[src/rtl/arith_issue_queue_v2_if.sv]
`default_nettype none
// +----------------------------------------------------------------------------+
// | arith_issue_queue_v2_if : dispatch / wakeup / recall / issue bundle          |
// | Rev 1.0                                                                      |
// +----------------------------------------------------------------------------+
interface arith_issue_queue_v2_if #(
  parameter int DEPTH     = 8,
  parameter int DISP_W    = 2,
  parameter int ISSUE_W   = 2,
  parameter int WAKE_W    = 2,
  parameter int PREG_W    = 6,
  parameter int AL_W      = 5,
  parameter int PAYLOAD_W = 96
);
  localparam int OCC_W = $clog2(DEPTH) + 1;

  logic                           ext_stall;
  logic [DISP_W-1:0]              disp_valid;
  logic [DISP_W*PREG_W-1:0]       disp_src1;
  logic [DISP_W*PREG_W-1:0]       disp_src2;
  logic [DISP_W-1:0]              disp_use1;
  logic [DISP_W-1:0]              disp_use2;
  logic [DISP_W*AL_W-1:0]         disp_al_idx;
  logic [DISP_W*PAYLOAD_W-1:0]    disp_payload;
  logic                           disp_ready;
  logic [2**PREG_W-1:0]           bbt;
  logic [WAKE_W-1:0]              wake_valid;
  logic [WAKE_W*PREG_W-1:0]       wake_tag;
  logic [AL_W-1:0]                al_head;
  logic                           recall;
  logic [AL_W-1:0]                recall_idx;
  logic [ISSUE_W-1:0]             iss_valid;
  logic [ISSUE_W-1:0]             iss_ready;
  logic [ISSUE_W*PREG_W-1:0]      iss_src1;
  logic [ISSUE_W*PREG_W-1:0]      iss_src2;
  logic [ISSUE_W*AL_W-1:0]        iss_al_idx;
  logic [ISSUE_W*PAYLOAD_W-1:0]   iss_payload;
  logic [OCC_W-1:0]               occupancy;

  modport master (
    output ext_stall, disp_valid, disp_src1, disp_src2, disp_use1, disp_use2,
           disp_al_idx, disp_payload, bbt, wake_valid, wake_tag, al_head,
           recall, recall_idx, iss_ready,
    input  disp_ready, iss_valid, iss_src1, iss_src2, iss_al_idx, iss_payload,
           occupancy
  );

  modport slave (
    input  ext_stall, disp_valid, disp_src1, disp_src2, disp_use1, disp_use2,
           disp_al_idx, disp_payload, bbt, wake_valid, wake_tag, al_head,
           recall, recall_idx, iss_ready,
    output disp_ready, iss_valid, iss_src1, iss_src2, iss_al_idx, iss_payload,
           occupancy
  );
endinterface
`default_nettype wire

[src/rtl/arith_issue_queue_v2.sv]
`default_nettype none
// +----------------------------------------------------------------------------+
// | arith_issue_queue_v2 : age-ordered integer issue queue with wakeup/recall    |
// | Rev 1.0                                                                      |
// +----------------------------------------------------------------------------+
module arith_issue_queue_v2 #(
  parameter int DEPTH     = 8,
  parameter int DISP_W    = 2,
  parameter int ISSUE_W   = 2,
  parameter int WAKE_W    = 2,
  parameter int PREG_W    = 6,
  parameter int AL_W      = 5,
  parameter int PAYLOAD_W = 96
) (
  input  logic                  clk,
  input  logic                  reset_n,
  arith_issue_queue_v2_if.slave bus
);
  localparam int OCC_W = $clog2(DEPTH) + 1;

  logic [DEPTH-1:0]     valid_q, valid_d, rdy1_q, rdy1_d, rdy2_q, rdy2_d;
  logic [OCC_W-1:0]     occ_q, occ_d;
  logic [PREG_W-1:0]    src1_q [DEPTH];
  logic [PREG_W-1:0]    src2_q [DEPTH];
  logic [AL_W-1:0]      al_q   [DEPTH];
  logic [PAYLOAD_W-1:0] pay_q  [DEPTH];

  logic [AL_W-1:0]      age   [DEPTH];
  logic [OCC_W-1:0]     rank  [DEPTH];
  logic [OCC_W-1:0]     frank [DEPTH];
  logic [DEPTH-1:0]     ent_rdy, fire, wr_en, wrdy1, wrdy2;
  logic [PREG_W-1:0]    wsrc1 [DEPTH];
  logic [PREG_W-1:0]    wsrc2 [DEPTH];
  logic [AL_W-1:0]      wal   [DEPTH];
  logic [PAYLOAD_W-1:0] wpay  [DEPTH];
  logic [AL_W-1:0]      rcl_age;
  logic                 issue_en, disp_rdy;

  function automatic logic woke(input logic [PREG_W-1:0]        tag,
                                input logic [WAKE_W-1:0]        wv,
                                input logic [WAKE_W*PREG_W-1:0] wt);
    logic hit;
    hit = 1'b0;
    for (int w = 0; w < WAKE_W; w++)
      if (wv[w] && wt[w*PREG_W +: PREG_W] == tag) hit = 1'b1;
    return hit;
  endfunction

  // rank = number of older ready entries; frank = number of free slots below
  always_comb begin
    issue_en = !bus.ext_stall && !bus.recall;
    disp_rdy = issue_en && (int'(occ_q) + DISP_W <= DEPTH);
    rcl_age  = bus.recall_idx - bus.al_head;
    for (int i = 0; i < DEPTH; i++) begin
      age[i]     = al_q[i] - bus.al_head;
      ent_rdy[i] = valid_q[i] & rdy1_q[i] & rdy2_q[i];
    end
    for (int i = 0; i < DEPTH; i++) begin
      rank[i]  = '0;
      frank[i] = '0;
      for (int j = 0; j < DEPTH; j++) begin
        if (j != i && ent_rdy[j] && age[j] < age[i]) rank[i] = rank[i] + OCC_W'(1);
        if (j < i && !valid_q[j]) frank[i] = frank[i] + OCC_W'(1);
      end
    end
  end

  always_comb begin
    bus.iss_valid   = '0;
    bus.iss_src1    = '0;
    bus.iss_src2    = '0;
    bus.iss_al_idx  = '0;
    bus.iss_payload = '0;
    fire            = '0;
    for (int k = 0; k < ISSUE_W; k++) begin
      for (int i = 0; i < DEPTH; i++) begin
        if (issue_en && ent_rdy[i] && rank[i] == OCC_W'(k)) begin
          bus.iss_valid[k]                        = 1'b1;
          bus.iss_src1[k*PREG_W +: PREG_W]        = src1_q[i];
          bus.iss_src2[k*PREG_W +: PREG_W]        = src2_q[i];
          bus.iss_al_idx[k*AL_W +: AL_W]          = al_q[i];
          bus.iss_payload[k*PAYLOAD_W +: PAYLOAD_W] = pay_q[i];
          fire[i]                                 = fire[i] | bus.iss_ready[k];
        end
      end
    end
  end

  always_comb begin
    wr_en = '0;
    wrdy1 = '0;
    wrdy2 = '0;
    for (int i = 0; i < DEPTH; i++) begin
      wsrc1[i] = '0;
      wsrc2[i] = '0;
      wal[i]   = '0;
      wpay[i]  = '0;
      for (int j = 0; j < DISP_W; j++) begin
        if (disp_rdy && bus.disp_valid[j] && !valid_q[i] && frank[i] == OCC_W'(j)) begin
          wr_en[i] = 1'b1;
          wsrc1[i] = bus.disp_src1[j*PREG_W +: PREG_W];
          wsrc2[i] = bus.disp_src2[j*PREG_W +: PREG_W];
          wal[i]   = bus.disp_al_idx[j*AL_W +: AL_W];
          wpay[i]  = bus.disp_payload[j*PAYLOAD_W +: PAYLOAD_W];
          wrdy1[i] = !bus.disp_use1[j] || !bus.bbt[wsrc1[i]] ||
                     woke(wsrc1[i], bus.wake_valid, bus.wake_tag);
          wrdy2[i] = !bus.disp_use2[j] || !bus.bbt[wsrc2[i]] ||
                     woke(wsrc2[i], bus.wake_valid, bus.wake_tag);
        end
      end
    end
  end

  // recall wins over issue and dispatch; wakeups are captured regardless
  always_comb begin
    valid_d = valid_q;
    rdy1_d  = rdy1_q;
    rdy2_d  = rdy2_q;
    occ_d   = '0;
    for (int i = 0; i < DEPTH; i++) begin
      rdy1_d[i] = rdy1_q[i] | woke(src1_q[i], bus.wake_valid, bus.wake_tag);
      rdy2_d[i] = rdy2_q[i] | woke(src2_q[i], bus.wake_valid, bus.wake_tag);
      if (bus.recall) begin
        if (age[i] > rcl_age) valid_d[i] = 1'b0;
      end else begin
        if (fire[i]) valid_d[i] = 1'b0;
        if (wr_en[i]) begin
          valid_d[i] = 1'b1;
          rdy1_d[i]  = wrdy1[i];
          rdy2_d[i]  = wrdy2[i];
        end
      end
      occ_d = occ_d + OCC_W'(valid_d[i]);
    end
  end

  always_ff @(posedge clk or negedge reset_n) begin
    if (!reset_n) begin
      valid_q <= '0;
      rdy1_q  <= '0;
      rdy2_q  <= '0;
      occ_q   <= '0;
    end else begin
      valid_q <= valid_d;
      rdy1_q  <= rdy1_d;
      rdy2_q  <= rdy2_d;
      occ_q   <= occ_d;
    end
  end

  always_ff @(posedge clk) begin
    for (int i = 0; i < DEPTH; i++) begin
      if (wr_en[i]) begin
        src1_q[i] <= wsrc1[i];
        src2_q[i] <= wsrc2[i];
        al_q[i]   <= wal[i];
        pay_q[i]  <= wpay[i];
      end
    end
  end

  assign bus.disp_ready = disp_rdy;
  assign bus.occupancy  = occ_q;

endmodule
`default_nettype wire

[src/flat_wrapper.sv]
// flat-port wrapper written by rule: the top's interface ports become plain ports
module arith_issue_queue_v2_flat 
#(
  parameter int DEPTH     = 8,
  parameter int DISP_W    = 2,
  parameter int ISSUE_W   = 2,
  parameter int WAKE_W    = 2,
  parameter int PREG_W    = 6,
  parameter int AL_W      = 5,
  parameter int PAYLOAD_W = 96
)
  (clk, reset_n, bus_ext_stall, bus_disp_valid, bus_disp_src1, bus_disp_src2, bus_disp_use1, bus_disp_use2, bus_disp_al_idx, bus_disp_payload, bus_bbt, bus_wake_valid, bus_wake_tag, bus_al_head, bus_recall, bus_recall_idx, bus_iss_ready, bus_disp_ready, bus_iss_valid, bus_iss_src1, bus_iss_src2, bus_iss_al_idx, bus_iss_payload, bus_occupancy);
  arith_issue_queue_v2_if #(.DEPTH(DEPTH), .DISP_W(DISP_W), .ISSUE_W(ISSUE_W), .WAKE_W(WAKE_W), .PREG_W(PREG_W), .AL_W(AL_W), .PAYLOAD_W(PAYLOAD_W)) bus_i ();
  input  logic clk;
  input  logic reset_n;
  input wire logic [$bits(bus_i.ext_stall)-1:0] bus_ext_stall;
  input wire logic [$bits(bus_i.disp_valid)-1:0] bus_disp_valid;
  input wire logic [$bits(bus_i.disp_src1)-1:0] bus_disp_src1;
  input wire logic [$bits(bus_i.disp_src2)-1:0] bus_disp_src2;
  input wire logic [$bits(bus_i.disp_use1)-1:0] bus_disp_use1;
  input wire logic [$bits(bus_i.disp_use2)-1:0] bus_disp_use2;
  input wire logic [$bits(bus_i.disp_al_idx)-1:0] bus_disp_al_idx;
  input wire logic [$bits(bus_i.disp_payload)-1:0] bus_disp_payload;
  input wire logic [$bits(bus_i.bbt)-1:0] bus_bbt;
  input wire logic [$bits(bus_i.wake_valid)-1:0] bus_wake_valid;
  input wire logic [$bits(bus_i.wake_tag)-1:0] bus_wake_tag;
  input wire logic [$bits(bus_i.al_head)-1:0] bus_al_head;
  input wire logic [$bits(bus_i.recall)-1:0] bus_recall;
  input wire logic [$bits(bus_i.recall_idx)-1:0] bus_recall_idx;
  input wire logic [$bits(bus_i.iss_ready)-1:0] bus_iss_ready;
  output wire logic [$bits(bus_i.disp_ready)-1:0] bus_disp_ready;
  output wire logic [$bits(bus_i.iss_valid)-1:0] bus_iss_valid;
  output wire logic [$bits(bus_i.iss_src1)-1:0] bus_iss_src1;
  output wire logic [$bits(bus_i.iss_src2)-1:0] bus_iss_src2;
  output wire logic [$bits(bus_i.iss_al_idx)-1:0] bus_iss_al_idx;
  output wire logic [$bits(bus_i.iss_payload)-1:0] bus_iss_payload;
  output wire logic [$bits(bus_i.occupancy)-1:0] bus_occupancy;
  assign bus_i.ext_stall = bus_ext_stall;
  assign bus_i.disp_valid = bus_disp_valid;
  assign bus_i.disp_src1 = bus_disp_src1;
  assign bus_i.disp_src2 = bus_disp_src2;
  assign bus_i.disp_use1 = bus_disp_use1;
  assign bus_i.disp_use2 = bus_disp_use2;
  assign bus_i.disp_al_idx = bus_disp_al_idx;
  assign bus_i.disp_payload = bus_disp_payload;
  assign bus_i.bbt = bus_bbt;
  assign bus_i.wake_valid = bus_wake_valid;
  assign bus_i.wake_tag = bus_wake_tag;
  assign bus_i.al_head = bus_al_head;
  assign bus_i.recall = bus_recall;
  assign bus_i.recall_idx = bus_recall_idx;
  assign bus_i.iss_ready = bus_iss_ready;
  assign bus_disp_ready = bus_i.disp_ready;
  assign bus_iss_valid = bus_i.iss_valid;
  assign bus_iss_src1 = bus_i.iss_src1;
  assign bus_iss_src2 = bus_i.iss_src2;
  assign bus_iss_al_idx = bus_i.iss_al_idx;
  assign bus_iss_payload = bus_i.iss_payload;
  assign bus_occupancy = bus_i.occupancy;
  arith_issue_queue_v2 #(.DEPTH(DEPTH), .DISP_W(DISP_W), .ISSUE_W(ISSUE_W), .WAKE_W(WAKE_W), .PREG_W(PREG_W), .AL_W(AL_W), .PAYLOAD_W(PAYLOAD_W)) u_core (.clk(clk), .reset_n(reset_n), .bus(bus_i));
endmodule
[config.mk]
export PLATFORM = asap7
export DESIGN_NAME = arith_issue_queue_v2_flat
export DESIGN_NICKNAME = d
export VERILOG_FILES = /design/src/rtl/arith_issue_queue_v2_if.sv /design/src/rtl/arith_issue_queue_v2.sv /design/src/flat_wrapper.sv
export SDC_FILE = /design/constraint.sdc
export NUM_CORES = 2
export LEC_CHECK = 0
export ABC_AREA = 1
export ABC_CLOCK_PERIOD_IN_PS = 1205
export BUFFER_PORTS_ARGS = -buffer_cell BUFx2_ASAP7_75t_R
export CAP_MARGIN = 20
export CORE_MARGIN = 1
export CORE_UTILIZATION = 50
export CORNER = BC
export CTS_CLUSTER_SIZE = 12
export DETAILED_ROUTE_END_ITERATION = 16
export GPL_ROUTABILITY_DRIVEN = 1
export HOLD_SLACK_MARGIN = 15.0
export PLACE_DENSITY = 0.75
export SKIP_CTS_REPAIR_TIMING = 1
export SLEW_MARGIN = 20
export SYNTH_ARGS = -nofsm -noshare
export SYNTH_HDL_FRONTEND = slang
export SYNTH_SLANG_ARGS = --single-unit
[constraint.sdc]
# times in ps, capacitances in fF
create_clock -name clk -period 1205 [get_ports clk]
set_clock_uncertainty 15 [all_clocks]
set_input_delay 301.25 -clock clk [delete_from_list [all_inputs] [get_ports clk]]
set_output_delay 301.25 -clock clk [all_outputs]
set_load 3 [all_outputs]
=== After elaboration in Yosys (flattened, before gate mapping) ===
Memory sizes are Yosys's and may differ from the RTL's.
Cells that the tools add are included.

* Register bits: 28
* Latch bits: 0
* Memory bits (writable): 904
* ROM bits: 0
* Output and inout bits: 233
* Word-level logic and storage cells: 885
* Memories: 4

* Add/subtract/negate cells: 71
* $mul: 0
* Div/mod/pow operators: 0
* $lt $le $gt $ge: 69
* Equal/unequal tests: 55
* Shifts and indexed selects: 0
* Muxes and demuxes: 422
* Bitwise logic cells: 40
* Reductions and logical operators: 220

{| class="wikitable"
|+ Memory list
! name !! depth !! width !! read ports !! clocked after memory_dff !! wr ports !! RTL line !! source
|-
| u_core.pay_q || 8 || 96 || 8 || 0 || 8 || arith_issue_queue_v2.sv:26 || <nowiki>logic [PAYLOAD_W-1:0] pay_q [DEPTH];</nowiki>
|-
| u_core.src1_q || 8 || 6 || 8 || 0 || 8 || arith_issue_queue_v2.sv:23 || <nowiki>logic [PREG_W-1:0] src1_q [DEPTH];</nowiki>
|-
| u_core.src2_q || 8 || 6 || 8 || 0 || 8 || arith_issue_queue_v2.sv:24 || <nowiki>logic [PREG_W-1:0] src2_q [DEPTH];</nowiki>
|-
| u_core.al_q || 8 || 5 || 8 || 0 || 8 || arith_issue_queue_v2.sv:25 || <nowiki>logic [AL_W-1:0] al_q [DEPTH];</nowiki>
|}

{| class="wikitable"
|+ Operators by type and width
! operator !! number
|-
| 96-bit two-way mux || 31
|-
| 6-bit two-way mux || 62
|-
| 5-bit less-than comparator || 56
|-
| 6-bit equality test || 40
|-
| 1-bit two-way mux || 240
|-
| 4-bit by 1-bit adder with 4-bit output, second input constant || 54
|-
| 4-bit two-way mux || 54
|-
| 5-bit two-way mux || 31
|-
| 1-bit logical AND || 153
|-
| 4-bit by 1-bit equality test with 1-bit output, second input constant || 15
|-
| 4-bit logical NOT || 15
|-
| 5-bit subtractor || 9
|-
| 5-bit greater-than comparator || 8
|-
| 1-bit logical OR || 34
|-
| 32-bit by 5-bit <= comparator with 1-bit output, second input constant || 1
|-
| 6-bit by 7-bit less-than comparator with 1-bit output, second input constant || 4
|-
| 4-bit by 1-bit adder with 4-bit output || 6
|-
| 1-bit binary-select mux with 6-bit select || 4
|-
| 1-bit bitwise OR || 24
|-
| 1-bit logical NOT || 18
|-
| 1-bit bitwise AND || 16
|-
| 4-bit by 2-bit adder with 5-bit output, second input constant || 1
|-
| 1-bit by 1-bit adder with 2-bit output || 1
|}

=== Longest topological paths before layout ===
An unclocked memory read counts as a cell.

* Word-level depth: 32
* Gate-level depth with buffers: 41

=== Worst setup path before layout ===
OpenSTA, ideal clock, no wires.

* Kind: input-to-output
* Start point: input port bus_al_head[0]
* End point: output port bus_iss_payload[40]
* Data arrival time: 990.3 ps
* Path slack: -101.5 ps
* Cell stages on the path: 31
* Path through: BUFx2 > BUFx2 > AND2x2 > FAx1 > FAx1 > BUFx2 > AND2x2 > AO21x1 > INVx1 > OA211x2 > OA21x2 > AO21x1 > AO221x1 > NAND3x1 > FAx1 > BUFx2 > INVx1 > NAND3x1 > AOI21x1 > OAI21x1 > XOR2x2 > NOR2x1 > OAI21x1 > NOR2x1 > AO21x1 > BUFx3 > BUFx6f > BUFx6f > AOI21x1 > AOI21x1 > OAI21x1

* Word-level cells in the longest chain between the ends: 26
* Elaborated cells on any way between the ends: 248
* Those cells by class: add/sub (56); order compare (56); mux (64); reduce/logical (72)

{| class="wikitable"
|+ RTL lines
! element !! RTL line !! source
|-
| from (decl) || flat_wrapper.sv:27 || <nowiki>input wire logic [$bits(bus_i.al_head)-1:0] bus_al_head;</nowiki>
|-
| 5-bit subtractor || arith_issue_queue_v2.sv:55 || <nowiki>age[i] = al_q[i] - bus.al_head;</nowiki>
|-
| 5-bit less-than comparator || arith_issue_queue_v2.sv:62 || <nowiki>if (j != i && ent_rdy[j] && age[j] < age[i]) rank[i] = rank[i] + OCC_W'(1);</nowiki>
|-
| 1-bit logical AND || arith_issue_queue_v2.sv:62 ||
|-
| 1-bit two-way mux || arith_issue_queue_v2.sv:62 ||
|-
| 4-bit by 1-bit adder with 4-bit output || arith_issue_queue_v2.sv:62 ||
|-
| 4-bit two-way mux || arith_issue_queue_v2.sv:62 ||
|-
| 4-bit by 1-bit adder with 4-bit output || arith_issue_queue_v2.sv:62 ||
|-
| 4-bit two-way mux || arith_issue_queue_v2.sv:62 ||
|-
| (+4 left out) || - ||
|-
| 4-bit by 1-bit adder with 4-bit output || arith_issue_queue_v2.sv:62 ||
|-
| 4-bit two-way mux || arith_issue_queue_v2.sv:62 ||
|-
| 4-bit by 1-bit adder with 4-bit output || arith_issue_queue_v2.sv:62 ||
|-
| 4-bit two-way mux || arith_issue_queue_v2.sv:62 ||
|-
| 4-bit logical NOT || arith_issue_queue_v2.sv:77 || <nowiki>if (issue_en && ent_rdy[i] && rank[i] == OCC_W'(k)) begin</nowiki>
|-
| 1-bit logical AND || arith_issue_queue_v2.sv:77 ||
|-
| 96-bit two-way mux (7 in a row) || arith_issue_queue_v2.sv:77 ||
|-
| 96-bit two-way mux (*) || arith_issue_queue_v2.sv:77 ||
|-
| to (decl) || flat_wrapper.sv:36 || <nowiki>output wire logic [$bits(bus_i.iss_payload)-1:0] bus_iss_payload;</nowiki>
|}

Mark *: on every way between the ends. The rest lies on a longest branch, timed or not.

=== Worst setup path after layout ===
* Start point: input port bus_al_head[0]
* End point: output port bus_iss_payload[4]

Same word-level chain as after synthesis.

==> results by group <==
Outcome
  – Status: finished, violations left
  – Violated checks: max-slew violations, negative setup slack

Setup path
  – RR Startpoint: u_core.al_q[0][10]
  – Slowest cell delay on critical path: 50 ps
  – Critical Path End Type: output port
  – CP max-delay cell: FAx1
  – Critical Path Sink: bus_iss_payload[4]
  – Critical Path AT: 919 ps
  – Max FO, Critical Path: 16
  – Setup crit start kind: input pin
  – R2R cell count: 38
  – R2R setup slack: 276 ps
  – Critical Path Source: bus_al_head[0]
  – Kind of critical path: input pin to output port
  – End of the worst register-to-register path: u_core.bus.occupancy[2]
  – Required time of the worst setup path: 889 ps

Final layout
  – Layout area overhead: 11.4%
  – Commonest non-fill, non-tap cells in the layout: AO21x1, INVx1, NAND2x1, DFFHQNx1, AOI21x1
  – Fin nets: 10400
  – Commonest non-fill, non-tap cell in the layout: AO21x1
  – Share of layout cells above drive strength 1: 23.2%
  – Ant diodes: 0

Drt
  – Vias: 97900
  – DRT Wirelength: 36.9 mm
  – Wire length per cell: 3.51 um
  – M4 WL: 6.81 mm
  – M3 wire length: 17.3 mm
  – Starting DRT DRC Count: 2387
  – First-pass detailed-route iteration total: 5
  – M2 WL: 10.8 mm
  – Routed Antenna Nets: 0
  – # DRC: 0
  – Vias per inst: 9.31

Placed design
  – Dpl ws: -50.5 ps
  – Dpl hpwl: 26.2 mm
  – Number of port buffers: 558
  – GP Congestion: 0.648

Min path
  – Hold path cells: 2
  – Worst hold path class: flop to flop
  – Origin of the worst min-delay path: u_core.pay_q[1][257]

STA
  – Final Slew Violations: 72
  – Maximum clock rate: 0.810 GHz
  – Slew @ Worst Pin: 402 ps
  – RSZ-0062 raised after global routing: yes
  – Post-layout min period: 1235 ps
  – Slew headroom: -25.7%
  – Final WS setup: -30.1 ps
  – Tcrit/Tclk final: 103%
  – # setup viols final: 228
  – Final Hold Viols: 0

Global routing
  – Pin count of the biggest net entering global routing: 117
  – Grt ovf: 0
  – Vias in the first global route: 86100
  – Gr usage total: 17.7%
  – First-pass GRT wire length: 52.4 mm

Clocking
  – Clock sink count: 932
  – Clock buffer depth: 3
  – Clock-pin slew on the worst setup and hold paths: 11 ps
  – Worst skew pair latency: 81 ps
  – Root Driver: BUFx16f
  – H-tree levels: 3
  – CTS tree: built
  – TritonCTS Buffers: 87

Synth
  – Unique masters post-synth: 43
  – Post-synth top area cell: DFFHQNx1
  – Top post-synthesis cells by area: DFFHQNx1, AO21x1, AOI21x1
  – Main synth FF type: DFFHQNx1
  – Cells after synthesis: 9507
  – Post-synth ARST share: 3.00%
  – Top cell type's share of synthesized area: 24.0%
  – Syn Area/Cell: 0.115 um^2
  – Seq cells post-synth: 932
  – Synth warn: 1
  – Post-synthesis cell area: 1100 um^2
  – Seq/Total Area, Yosys: 25.0%

Flow run
  – Max Cap Viol: 0

Floorplan
  – Die extent in x: 48.9 um
  – Io pins: 559
  – Core area: 2190 um^2
  – Rows: 173
  – Die Area: 2390 um^2
  – Starting Density: 50.2%
  – Height of the die: 48.9 um

Power
  – Final Power: 8970 uW
  – Static leakage: 0.883 uW
  – Power density over the cells: 7330 nW/um^2
  – VDD IR max: 0.00407 V
layer usage:
layer | track usage, % | share of wire [%] | vias up
M4 | 7.19 | 18 | 1354
M7 | 0.213 | 0.19 | -
M5 | 5.32 | 4.8 | 72
M1 | - | - | 33900
M3 | 35.3 | 47 | 10300
M6 | 0.319 | 0.27 | 24
M2 | 38.4 | 29 | 52200
area by class of cell:
class                           instances  area [um^2]
Fill cell                           10700          964
Clock buffer                          100         38.5
Multi-Input combinational cell       6632          717
Timing Repair Buffer                 1281          128
Clock inverter                          6         1.69
Inverter                             1106         49.0
Tap cell                              433         12.6
Sequential cell                       932          274
Tie cell                               28         1.22
worst min path at each step:
stage	endpoint	slack, ps
6_report	u_core.pay_q[1][257]	33
2_1_floorplan	u_core.pay_q[1][192]	31
4_1_cts	u_core.pay_q[1][257]	33
3_5_place_dp	u_core.pay_q[1][196]	32
5_1_grt	u_core.pay_q[1][251]	34
3_3_place_gp	u_core.pay_q[1][222]	32
logic make-up after synthesis:
group / after synthesis / share of synthesized area (%)
flops: 932 / 25.0
buf+inv: 1942 / 10.1
compound gates: 4309 / 43.3
simple gates: 2051 / 17.5
other cells: 1 / 0.00399
fa+ha+maj: 59 / 0.931
xor+xnor: 213 / 3.11
cells in the mapped netlist (all sizes together), types with 118 or more instances:
master,instances
AND2,295
DFFHQN,904
BUF,836
AO221,140
XOR2,136
AO22,656
NAND2,947
NOR3,118
NOR2,420
OAI21,582
AO21,1497
AOI21,845
OA21,182
INV,1106
OA211,133
AND3,149
stage by stage:
stage	instance area [um^2]	std cells	hold slack [ps]	util (%)	TNS [ps]
floorplan	1110	9534	31.3	-	-10070
global placement	1160	10300	32.3	53.2	-7328
detailed placement	1160	10300	32.3	53.2	-9284
CTS	1200	10400	33.2	55.1	-9483
global route	1220	10500	34.5	55.9	-8543
finish	1220	10500	33.3	55.9	-4684
where the power goes:
group | leakage [uW] | switching (uW) | internal, uW
logic | 0.694 | 2750 | 2150
clock network | 0.0408 | 503 | 968
registers | 0.148 | 473 | 2120
sequential cells by signal (all words and copies together) (netlist names):
signal / cells
u_core.pay_q: 768
u_core.src2_q: 48
u_core.al_q: 40
u_core.rdy2_q: 8
u_core.valid_q: 8
u_core.rdy1_q: 8
u_core.bus.occupancy: 4
u_core.src1_q: 48
critical path, delay by kind of cell:
family          cells  cell delay [ps]
compound gates     12              209
xor+xnor            1               28
simple gates        6               81
buf+inv             9              159
fa+ha+maj           3              110
Power figures use the tool's default switching activity.
